$ cat src/rtl/adder_rr_scheduler_if.sv
// Operand/result bus between the per-lane producers, the shared adder
// scheduler and the downstream accumulation stage.
interface adder_rr_scheduler_if #(
    parameter int A       = 8,
    parameter int B       = 8,
    parameter int ADDER_O = A + 1,
    parameter int N_REQ   = 4,
    parameter int ID_W    = $clog2(N_REQ)
);
    logic [N_REQ-1:0]   req_valid;
    logic [N_REQ*A-1:0] req_a;
    logic [N_REQ*B-1:0] req_b;
    logic [N_REQ-1:0]   req_ready;
    logic               res_valid;
    logic               res_ready;
    logic [ADDER_O-1:0] res_data;
    logic [ID_W-1:0]    res_id;
    logic [15:0]        op_count;

    // Producer/consumer side (drives operands, accepts results)
    modport master (
        output req_valid, req_a, req_b, res_ready,
        input  req_ready, res_valid, res_data, res_id, op_count
    );

    // Scheduler side
    modport slave (
        input  req_valid, req_a, req_b, res_ready,
        output req_ready, res_valid, res_data, res_id, op_count
    );
endinterface

$ cat src/rtl/adder_rr_scheduler.sv
// Round-robin scheduler sharing one signed adder among N_REQ requesters.
// One registered result slot; a consume and a new grant may happen on the
// same edge so a continuously ready sink sees one result per cycle.
// B must not exceed A.
//
// state  | meaning
// S_IDLE | result register empty
// S_FULL | result register holds a valid sum (res_valid=1)
module adder_rr_scheduler #(
    parameter int A       = 8,
    parameter int B       = 8,
    parameter int ADDER_O = A + 1,
    parameter int N_REQ   = 4,
    parameter int ID_W    = $clog2(N_REQ)
) (
    input  logic                 i_clk,
    input  logic                 i_resetn,
    adder_rr_scheduler_if.slave  bus
);

    typedef enum logic {S_IDLE = 1'b0, S_FULL = 1'b1} state_t;

    state_t             r_state;
    state_t             w_state_nxt;
    logic [ID_W-1:0]    r_rr_ptr;
    logic [ID_W-1:0]    r_res_id;
    logic [ADDER_O-1:0] r_res_data;
    logic [15:0]        r_op_count;

    logic               w_can_accept;
    logic               w_res_xfer;
    logic               w_found;
    logic               w_grant;
    logic [ID_W-1:0]    w_scan_idx;
    logic [ID_W-1:0]    w_gnt_idx;
    logic [ID_W-1:0]    w_ptr_nxt;
    logic [N_REQ-1:0]   w_req_ready;
    logic [A-1:0]       w_a;
    logic [B-1:0]       w_b;
    logic [ADDER_O-1:0] w_sum;
    logic [A-1:0]       w_lane_a [N_REQ];
    logic [B-1:0]       w_lane_b [N_REQ];

    for (genvar gi = 0; gi < N_REQ; gi++) begin : g_lane
        assign w_lane_a[gi] = bus.req_a[gi*A +: A];
        assign w_lane_b[gi] = bus.req_b[gi*B +: B];
    end

    assign w_res_xfer   = (r_state == S_FULL) & bus.res_ready;
    assign w_can_accept = (r_state == S_IDLE) | w_res_xfer;

    // Round-robin search from rr_ptr; grant is masked during reset and
    // never looks at operand data.
    always_comb begin
        w_found     = 1'b0;
        w_scan_idx  = '0;
        w_gnt_idx   = '0;
        w_req_ready = '0;
        for (int k = 0; k < N_REQ; k++) begin
            w_scan_idx = ID_W'((int'(r_rr_ptr) + k) % N_REQ);
            if (!w_found && bus.req_valid[w_scan_idx]) begin
                w_found   = 1'b1;
                w_gnt_idx = w_scan_idx;
            end
        end
        w_grant = w_found & w_can_accept & i_resetn;
        if (w_grant) begin
            w_req_ready[w_gnt_idx] = 1'b1;
        end
    end

    assign w_ptr_nxt = (w_gnt_idx == ID_W'(N_REQ - 1)) ? '0 : w_gnt_idx + 1'b1;

    // Full-precision add: both operands sign-extended to the result width
    assign w_a   = w_lane_a[w_gnt_idx];
    assign w_b   = w_lane_b[w_gnt_idx];
    assign w_sum = {{(ADDER_O-A){w_a[A-1]}}, w_a} + {{(ADDER_O-B){w_b[B-1]}}, w_b};

    // Next-state: a grant always fills the slot; a consume without grant empties it
    always_comb begin
        w_state_nxt = r_state;
        case (r_state)
            S_IDLE:  if (w_grant) w_state_nxt = S_FULL;
            S_FULL: begin
                if (w_grant)            w_state_nxt = S_FULL;
                else if (bus.res_ready) w_state_nxt = S_IDLE;
            end
            default: w_state_nxt = S_IDLE;
        endcase
    end

    // State register
    always_ff @(posedge i_clk or negedge i_resetn) begin
        if (!i_resetn) r_state <= S_IDLE;
        else           r_state <= w_state_nxt;
    end

    // Result slot captures the sum and lane ID on every grant, holds otherwise
    always_ff @(posedge i_clk or negedge i_resetn) begin
        if (!i_resetn) begin
            r_res_data <= '0;
            r_res_id   <= '0;
        end else if (w_grant) begin
            r_res_data <= w_sum;
            r_res_id   <= w_gnt_idx;
        end
    end

    // Round-robin pointer advances past the granted lane
    always_ff @(posedge i_clk or negedge i_resetn) begin
        if (!i_resetn)    r_rr_ptr <= '0;
        else if (w_grant) r_rr_ptr <= w_ptr_nxt;
    end

    // Completed-result counter, free-running wrap at 16 bits
    always_ff @(posedge i_clk or negedge i_resetn) begin
        if (!i_resetn)       r_op_count <= '0;
        else if (w_res_xfer) r_op_count <= r_op_count + 16'd1;
    end

    assign bus.req_ready = w_req_ready;
    assign bus.res_valid = (r_state == S_FULL);
    assign bus.res_data  = r_res_data;
    assign bus.res_id    = r_res_id;
    assign bus.op_count  = r_op_count;

endmodule

$ cat src/flat_wrapper.sv
// flat-port wrapper written by rule: the top's interface ports become plain ports
module adder_rr_scheduler_flat 
#(
    parameter int A       = 8,
    parameter int B       = 8,
    parameter int ADDER_O = A + 1,
    parameter int N_REQ   = 4,
    parameter int ID_W    = $clog2(N_REQ)
)
  (i_clk, i_resetn, bus_req_valid, bus_req_a, bus_req_b, bus_res_ready, bus_req_ready, bus_res_valid, bus_res_data, bus_res_id, bus_op_count);
  adder_rr_scheduler_if #(.A(A), .B(B), .ADDER_O(ADDER_O), .N_REQ(N_REQ), .ID_W(ID_W)) bus_i ();
  input  logic i_clk;
  input  logic i_resetn;
  input wire logic [$bits(bus_i.req_valid)-1:0] bus_req_valid;
  input wire logic [$bits(bus_i.req_a)-1:0] bus_req_a;
  input wire logic [$bits(bus_i.req_b)-1:0] bus_req_b;
  input wire logic [$bits(bus_i.res_ready)-1:0] bus_res_ready;
  output wire logic [$bits(bus_i.req_ready)-1:0] bus_req_ready;
  output wire logic [$bits(bus_i.res_valid)-1:0] bus_res_valid;
  output wire logic [$bits(bus_i.res_data)-1:0] bus_res_data;
  output wire logic [$bits(bus_i.res_id)-1:0] bus_res_id;
  output wire logic [$bits(bus_i.op_count)-1:0] bus_op_count;
  assign bus_i.req_valid = bus_req_valid;
  assign bus_i.req_a = bus_req_a;
  assign bus_i.req_b = bus_req_b;
  assign bus_i.res_ready = bus_res_ready;
  assign bus_req_ready = bus_i.req_ready;
  assign bus_res_valid = bus_i.res_valid;
  assign bus_res_data = bus_i.res_data;
  assign bus_res_id = bus_i.res_id;
  assign bus_op_count = bus_i.op_count;
  adder_rr_scheduler #(.A(A), .B(B), .ADDER_O(ADDER_O), .N_REQ(N_REQ), .ID_W(ID_W)) u_core (.i_clk(i_clk), .i_resetn(i_resetn), .bus(bus_i));
endmodule
$ cat config.mk
export PLATFORM = asap7
export DESIGN_NAME = adder_rr_scheduler_flat
export DESIGN_NICKNAME = d
export VERILOG_FILES = /design/src/rtl/adder_rr_scheduler_if.sv /design/src/rtl/adder_rr_scheduler.sv /design/src/flat_wrapper.sv
export SDC_FILE = /design/constraint.sdc
export NUM_CORES = 1
export LEC_CHECK = 0
export BUFFER_PORTS_ARGS = -buffer_cell BUFx2_ASAP7_75t_R
export CAP_MARGIN = 15
export CORE_UTILIZATION = 25
export CORNER = TC
export DETAILED_ROUTE_END_ITERATION = 12
export REMOVE_ABC_BUFFERS = 1
export SYNTH_ARGS = -nofsm -noshare
export SYNTH_HDL_FRONTEND = slang
export SYNTH_SLANG_ARGS = --single-unit
$ cat constraint.sdc
# times in ps, capacitances in fF
create_clock -name i_clk -period 640 [get_ports i_clk]
set_input_delay 32 -clock i_clk [delete_from_list [all_inputs] [get_ports i_clk]]
set_output_delay 32 -clock i_clk [all_outputs]
set_load 5 [all_outputs]
Word level (Yosys, flattened, before mapping)
Index checks and enable logic that the tools add are counted.
- register bits: 30
- add/subtract/negate cells: 6
- order comparisons: 7
- eq/ne operators: 1
- multiplexer cells: 30
- bitwise operators: 6
- reductions and logical operators: 7
- operators by type and width (kind ; number):
    binary-select mux 8 bit (select 2 bit) ; 2
    two-way mux 8 bit ; 4
    adder 16 x 1 -> 16 bit (second input constant) ; 1
    < comparator 2 x 3 -> 1 bit (second input constant) ; 5
    two-way mux 1 bit ; 12
    two-way mux 2 bit ; 5
    adder 8 x 8 -> 9 bit ; 1
    binary-select mux 1 bit (select 2 bit) ; 4
    adder 2 x 1 -> 2 bit (second input constant) ; 2
    adder 2 bit (second input constant) ; 2
    logical AND 1 bit ; 4
    two-way mux 4 bit ; 1
    AND 1 bit ; 3
    >= comparator 3 bit (second input constant) ; 1
    zero test 1 bit ; 3
    NOT 2 -> 3 bit ; 1
    demux 1 bit (select 2 bit) ; 1
    == test 2 bit (second input constant) ; 1
    >= comparator 2 x 1 -> 1 bit (second input constant) ; 1
    case mux 1 bit (2 select lines) ; 1
    NOT 1 bit ; 1
    bitwise OR 1 bit ; 1

Depth between registers and ports, before layout
Gate-level depths: netlist (run 1).
- depth in word-level cells: 17
- mapped depth: 14
- gate-level depth less buffers: 12

Worst setup path after synthesis (run 1)
OpenSTA, ideal clock, no wires.
- kind: register -> register
- start: register u_core.r_rr_ptr[1]
- end: register u_core.r_res_data[7], in the netlist u_core.bus.res_data[7]
- setup time: 19.0 ps
- data arrival time: 468.0 ps
- data required time: 621.0 ps
- setup slack: 153.0 ps
- stages on the path, launching flop included: 15
- path buffers: 2
- period minus slack after synthesis: 487.0 ps
- cell sequence: DFFASRHQNx1 > AND2x2 > AO21x1 > AO221x1 > BUFx2 > BUFx2 > AND3x1 > OR4x1 > XOR2x2 > AND2x2 > AND2x2 > OA21x2 > FAx1 > NAND2x1 > OA21x2
- word-level cells in the longest chain between the ends: 17
- elaborated cells between the ends (all ways): 35
- those cells by class: add/sub (4); mux (22); bitwise (3); reduce/logical (6)
- ends and longest elaborated chain (item ; RTL line ; source):
    from (decl) ; adder_rr_scheduler.sv:25 ; logic [ID_W-1:0] r_rr_ptr;
    from (signal assigned) ; adder_rr_scheduler.sv:112 ; else if (w_grant) r_rr_ptr <= w_ptr_nxt;
    parallel branches: the longest is 17 deep, another holds adder 2 x 1 -> 2 bit ; -- ;
    to (signal assigned) ; adder_rr_scheduler.sv:104 ; r_res_data <= w_sum;
    to (decl) ; adder_rr_scheduler.sv:27 ; logic [ADDER_O-1:0] r_res_data;
Several ways; the timed one is not identified. The select of a mux whose other input is x is not followed.
A chain may end at the register's enable or synchronous reset.

Worst setup path in the final report (run 1)
Same ends and word-level chain as after synthesis.

==> metrics.csv, run 1 <==
stage,metric,value,unit
sta,setup TNS,0,ps
clock_network,clock sinks,30,
clock_network,H-tree lvl count,2,
placement,detailed placement HPWL,714,um
power,share of power burned in registers,22.6,%
yosys,ys async rst share,100,%
power,"IR drop worst, VDD",1.77,mV
power,Power Density,8980,mW/mm^2
yosys,"Avg Cell Area, Syn",0.134,um^2
floorplanning,row count,45,
worst_setup_path,Reg-to-Reg Start,u_core.r_rr_ptr[1],
clock_network,post-CTS setup buffer count,0,
routing,Routed Antenna Nets,0,
worst_setup_path,critical path startpoint,u_core.r_rr_ptr[1],
clock_network,CTS buffer count,5,
power,Tot Pwr,0.441,mW
cells_and_area,Ant. Diodes,0,
floorplanning,Vert. Die Dim,14.3,um
grt,GR Overflow Total,0,
routing,M4 Routed Length,86,um
sta,Least-Margin Pin Slew,136,ps
sta,Fmax,1840,MHz
power,Static Leak,32.3,nW
power,P_int,0.251,mW
grt,number of global-route vias before repair,2905,
clock_network,CTS max path bufs,2,
yosys,Synth area leaders,"DFFASRHQNx1 (30%), AO211x2 (8.6%), AND2x2 (6.4%)",
sta,clock skew,2.73,ps
worst_setup_path,reg2reg end,u_core.bus.res_data[7],
cells_and_area,fill cell count,717,
worst_setup_path,Worst EP required,676,ps
routing,WL M3,378,um
power,Logic pwr share,69.6,%
yosys,"Seq/Total Area, Yosys",29.9,%
placement,routability-driven placement congestion ratio,0.572,
sta,Final period util,85.1,%
sta,Period minus WS final,544,ps
routing,Detailed Route WL,860,um
cells_and_area,share of cells above drive strength 1,54.2,%
floorplanning,die area,206,um^2
power,switching part of the total power,43.2,%
routing,WL/cell,1.73,um
worst_setup_path,worst setup path end,u_core.bus.res_data[7],
clock_network,CTS root buf,BUFx4,
cells_and_area,P&R area growth vs syn,29.0,%
routing,wl on M2,354,um
placement,I/O Buffers,102,
worst_setup_path,"Max FO, Critical Path",17,
yosys,Synth area leader,DFFASRHQNx1,
yosys,"Cell Area, Synth",38.1,um^2
cells_and_area,final net count,481,
routing,drc violations,0,
yosys,post-synth cell types,32,
grt,first-pass GRT wire length,1370,um
worst_setup_path,depth of the most critical reg-to-reg path,13,
cells_and_area,post-layout util,32.8,%
power,Psw,0.191,mW
sta,final setup violation count,0,
floorplanning,die width,14.3,um
worst_hold_path,Hold WC Path Type,in -> async,
sta,Final Hold Vio Count,0,
floorplanning,core outline area,150,um^2
yosys,Synth top area share,29.9,%
grt,Overall Global Routing Usage,5.03,%
worst_setup_path,element type at the critical path start,flip-flop,
yosys,"Primary FF master, synth",DFFASRHQNx1,
routing,1st-pass router iterations,3,
routing,DRT iter0 DRCs,44,
yosys,Yosys reg bits,30,
status,status,finished clean,
yosys,yosys warns,1,
worst_setup_path,critical path arrival,580,ps
clock_network,"Clk pin slew, worst setup/hold paths",19,ps
clock_network,post_cts resized,0,
floorplanning,initial core utilization,25.5,%
job,max-cap viol count,0,
yosys,Cells after Synth,284,
routing,Via density,6.11,
worst_setup_path,flop-to-flop setup slack,96,ps
sta,"Slew Viols, Final",0,
sta,RSZ-0062 raised after global routing,false,
power,Clock power frac,7.8,%
floorplanning,Ports,103,
clock_network,CTS tree,done,
worst_setup_path,Setup CP Type,reg -> reg,
worst_setup_path,crit end category,flip-flop,
sta,Rel. slew slack,57.5,%
grt,pin count of the biggest net entering global routing,32,
clock_network,Hold Buf Count CTS,0,
clock_network,Clock Latency Late Sink,53,ps
routing,vias,3042,
-- flip-flops by register name, summed over array words and instances, names as in the netlist --
signal	count
u_core.bus.op_count	16
u_core.bus.res_data	9
u_core.bus.res_id	2
u_core.r_rr_ptr	2
u_core.bus.res_valid	1
-- worst max-delay path: stages (launching register included) --
cell and delay (ps):
DFFASRHQNx1 80, INVx1 21, AO21x1 24, AOI221x1 64, BUFx3 59, AND3x1 25, OR4x1 48, XOR2x2 43
AND2x2 24, AND2x2 21, OA21x2 23, FAx1 46, NAND2x1 20, OA21x2 24
-- worst min path at each step --
| stage | start | to | slack (ps) | cells past startpoint |
|---|---|---|---|---|
| CTS | i_resetn | u_core.bus.op_count[15] | 1 | 1 |
| detailed placement | u_core.bus.res_id[0] | u_core.bus.res_id[0] | 60 | 1 |
| global placement | u_core.bus.res_id[0] | u_core.bus.res_id[0] | 58 | 1 |
| finish | i_resetn | u_core.bus.op_count[15] | 0.4 | 1 |
| global route | i_resetn | u_core.bus.op_count[14] | 2 | 1 |
| floorplan | i_resetn | u_core.bus.op_count[0] | 11 | 0 |
-- routing by layer --
layer  global-route usage, %  part of all wire, %  vias up
M6                         0                    0        0
M3                      9.43                   44      192
M2                      11.3                   41     1612
M7                         0                    0        -
M5                      1.65                  4.8        0
M4                      2.21                   10       49
M1                         -                    -     1189
-- Yosys cell counts (7+ instances only) --
cell type,instances
BUFx2,19
XNOR2x2,15
OR3x1,9
OA211x2,21
OAI21x1,7
DFFASRHQNx1,30
AND2x2,28
OA21x2,14
INVx1,38
AO21x1,12
NAND2x1,15
AO211x2,14
AOI21x1,7
AND3x1,14
-- power by group through the flow --
stage / logic, mW / registers [mW] / clock network (mW)
2_1_floorplan: 0.256 / 0.0989 / 0
3_3_place_gp: 0.308 / 0.101 / 0
3_5_place_dp: 0.310 / 0.101 / 0
4_1_cts: 0.310 / 0.0998 / 0.0355
5_1_grt: 0.323 / 0.101 / 0.0373
6_report: 0.307 / 0.0996 / 0.0346
-- cell type report --
type | instances | area, um^2 | area share, %
well taps | 90 | 2.62 | 5.34
inverters | 38 | 1.66 | 3.38
flip-flops and latches | 30 | 11.4 | 23.1
multi-input cells | 196 | 23.6 | 48.1
repair buffers | 107 | 7.87 | 16.0
clock buffers | 7 | 0.656 | 1.34
tie cells | 30 | 1.31 | 2.67
-- layout by cell type, fill, tap and decap left out, types with 4 or more instances in the layout --
cell / count
BUFx2: 104
AO211x2: 14
TIEHIx1: 30
OR4x1: 5
DFFASRHQNx1: 30
OA211x2: 21
NAND2x1: 15
BUFx4: 5
OAI21x1: 7
AND4x1: 4
BUFx3: 5
AO21x1: 12
XOR2x2: 5
OA21x2: 14
XNOR2x2: 15
AND3x1: 14
MAJx2: 4
OR3x1: 9
AOI21x1: 7
INVx1: 38
AND2x2: 28
-- kinds of logic after synthesis --
group	Yosys count	share of synthesized area [%]
flops	30	29.9
xor+xnor	21	8.88
simple gates	82	19.4
buf+inv	57	8.00
other cells	1	0.115
compound gates	87	31.3
fa+ha+maj	6	2.45
-- stage by stage --
stage	hold WS (ps)	worst slack, ps	cells	cell area [um^2]
after global placement	57.7	111	491	48.5
after floorplan	10.8	80.9	294	38.0
after detailed placement	59.9	101	491	48.5
final	0.420	95.5	498	49.1
after global routing	1.58	78.6	498	49.1
after CTS	0.997	94.5	498	49.1
(Power assumes the default switching activity.)
==> inputs of run 2 (changes only) <==
--- a/config.mk
+++ b/config.mk
@@ -5,10 +5,11 @@
 export SDC_FILE = /design/constraint.sdc
 export NUM_CORES = 1
 export LEC_CHECK = 0
-export BUFFER_PORTS_ARGS = -buffer_cell BUFx2_ASAP7_75t_R
+export BUFFER_PORTS_ARGS = -buffer_cell BUFx4_ASAP7_75t_R
 export CAP_MARGIN = 15
 export CORE_UTILIZATION = 25
 export CORNER = TC
+export CTS_BUF_LIST = BUFx8_ASAP7_75t_R
 export DETAILED_ROUTE_END_ITERATION = 12
 export REMOVE_ABC_BUFFERS = 1
 export SYNTH_ARGS = -nofsm -noshare
==> metrics.csv, run 2 (synthesized netlist as in run 1, its figures left out) <==
stage,metric,value,unit,change
floorplanning,initial core utilization,25.5,%,unchanged
cells_and_area,post-layout util,35.2,%,+2.4 points
clock_network,CTS tree,done,,
sta,RSZ-0062 raised after global routing,false,,
worst_setup_path,Setup CP Type,reg -> reg,,
worst_setup_path,element type at the critical path start,flip-flop,,
cells_and_area,"commonest non-fill, non-tap cell in the layout",BUFx4,,
grt,pin count of the biggest net entering global routing,32,,unchanged
sta,Final period util,84.5,%,-0.56 points
sta,Fmax,1850,MHz,+0.66%
cells_and_area,max reg flops,16,,unchanged
routing,Via density,6.02,,-1.4%
clock_network,CTS root buf,BUFx8,,
cells_and_area,most frequent cells in the layout,"BUFx4 (102), INVx1 (39), DFFASRHQNx1 (30), TIEHIx1 (30), AND2x2 (28)",,
clock_network,post-CTS setup buffer count,0,,unchanged
cells_and_area,share of cells above drive strength 1,54.1,%,about the same
routing,WL/cell,1.74,um,+0.87%
cells_and_area,final net count,482,,+0.21%
placement,routability-driven placement congestion ratio,0.567,,-0.94%
clock_network,H-tree lvl count,2,,unchanged
cells_and_area,P&R area growth vs syn,38.3,%,
sta,final setup violation count,0,,unchanged
grt,first-pass GRT wire length,1420,um,+4.0%
cells_and_area,fill cell count,725,,+1.1%
worst_setup_path,Worst EP required,669,ps,-6 ps
sta,Final Hold Vio Count,0,,unchanged
routing,1st-pass router iterations,2,,-1
sta,Rel. slew slack,60.3,%,+2.8 points
cells_and_area,Ant. Diodes,0,,unchanged
routing,vias,3010,,-1.1%
grt,GR peak layer,M2,,
clock_network,CTS max path bufs,2,,unchanged
power,Static Leak,38.5,nW,+19%
sta,setup TNS,0,ps,unchanged
grt,GR Overflow Total,0,,unchanged
floorplanning,die width,14.3,um,unchanged
clock_network,"Clk pin slew, worst setup/hold paths",14,ps,-6 ps
placement,detailed placement HPWL,734,um,+2.9%
routing,Routed Antenna Nets,0,,unchanged
cells_and_area,Multi-input gate area,23.6,um^2,unchanged
floorplanning,core outline area,150,um^2,unchanged
status,status,finished clean,,
grt,M2 usage,11.3,%,-0.039 points
sta,Least-Margin Pin Slew,127,ps,-8.97 ps
routing,drc violations,0,,unchanged
floorplanning,Ports,103,,unchanged
job,max-cap viol count,0,,unchanged
power,Power Density,9040,mW/mm^2,+0.67%
clock_network,Clock Latency Late Sink,46,ps,-7 ps
floorplanning,Vert. Die Dim,14.3,um,unchanged
sta,hold slack final,12.9,ps,+12.4 ps
routing,DRT iter0 DRCs,72,,+64%
floorplanning,die area,206,um^2,unchanged
floorplanning,row count,45,,unchanged
clock_network,clock sinks,30,,unchanged
worst_setup_path,crit end category,flip-flop,,
worst_hold_path,Hold WC Path Type,in -> async,,
grt,grt M4 use,2.44,%,+0.23 points
power,"IR drop worst, VDD",1.48,mV,-16%
grt,Overall Global Routing Usage,5.21,%,+0.19 points
worst_setup_path,flop-to-flop setup slack,99,ps,+4 ps
cells_and_area,register area,11.4,um^2,unchanged
placement,I/O Buffers,102,,unchanged
clock_network,CTS buffer count,5,,unchanged
grt,number of global-route vias before repair,3024,,+4.1%
worst_setup_path,"Max FO, Critical Path",17,,unchanged
sta,clock skew,1.46,ps,-1.27 ps
power,Tot Pwr,0.476,mW,+7.9%
sta,Period minus WS final,541,ps,-3.57 ps
routing,Detailed Route WL,871,um,+1.3%
sta,"Slew Viols, Final",0,,unchanged
worst_setup_path,critical path arrival,570,ps,-10 ps
grt,M3 Track Usage GR,10.1,%,+0.65 points
## run 2: final timing paths
check	from	to	depth (start not counted)
max	u_core.r_rr_ptr[1]	u_core.bus.res_data[7]	13
max in group asynchronous	i_resetn	u_core.bus.res_data[3]	2
max reg2reg	u_core.r_rr_ptr[1]	u_core.bus.res_data[7]	13
min reg2reg	u_core.bus.res_id[0]	u_core.bus.res_id[0]	1
min in group i_clk	bus_res_ready	u_core.bus.res_valid	3
min	i_resetn	u_core.bus.op_count[15]	2
## run 2: power breakdown
part / internal (mW) / switching, mW
clock: 0.0324 / 0.0199
sequential: 0.0835 / 0.0164
combinational: 0.167 / 0.157
total: 0.283 / 0.193
## run 2: final cells by class
class	count	share of cell area, %
Sequential cell	30	21.6
Clock inverter	2	0.194
Clock buffer	6	1.99
Inverter	38	3.16
Timing Repair Buffer	108	20.7
Tap cell	90	4.98
Tie cell	30	2.49
Multi-Input combinational cell	196	44.9
## run 2: what timing repair did
| action | 4_1_cts | 5_1_grt |
|---|---|---|
| hold endpoints to repair | 2 | 0 |
| hold buffers | 1 | 0 |
| gates resized for setup | 0 | 0 |
## run 2: per-stage QoR
step                      area (um^2)  setup WS, ps  std cells
after global routing             52.7          76.6        500
after global placement           51.5           110        491
after detailed placement         51.5           101        491
after floorplan                  38.0          80.9        294
after CTS                        52.7          98.2        500
final                            52.7          99.1        500
## run 2: routing by layer
metal	part of all wire [%]	vias up	routed length, um
M1	-	1192	-
M2	39	1593	342
M3	46	176	404
M4	9.3	49	81
M5	4.8	0	42
M6	0	0	0
M7	0	-	0
## run 2: critical path, cell delays in order (launching register included)
cell and delay, ps:
DFFASRHQNx1 78, INVx1 21, AO21x1 24, AOI221x1 64, BUFx3 59, AND3x1 25
OR4x1 48, XOR2x2 43, AND2x2 24, AND2x2 22, OA21x2 24, FAx1 44
NAND2x1 20, OA21x2 23
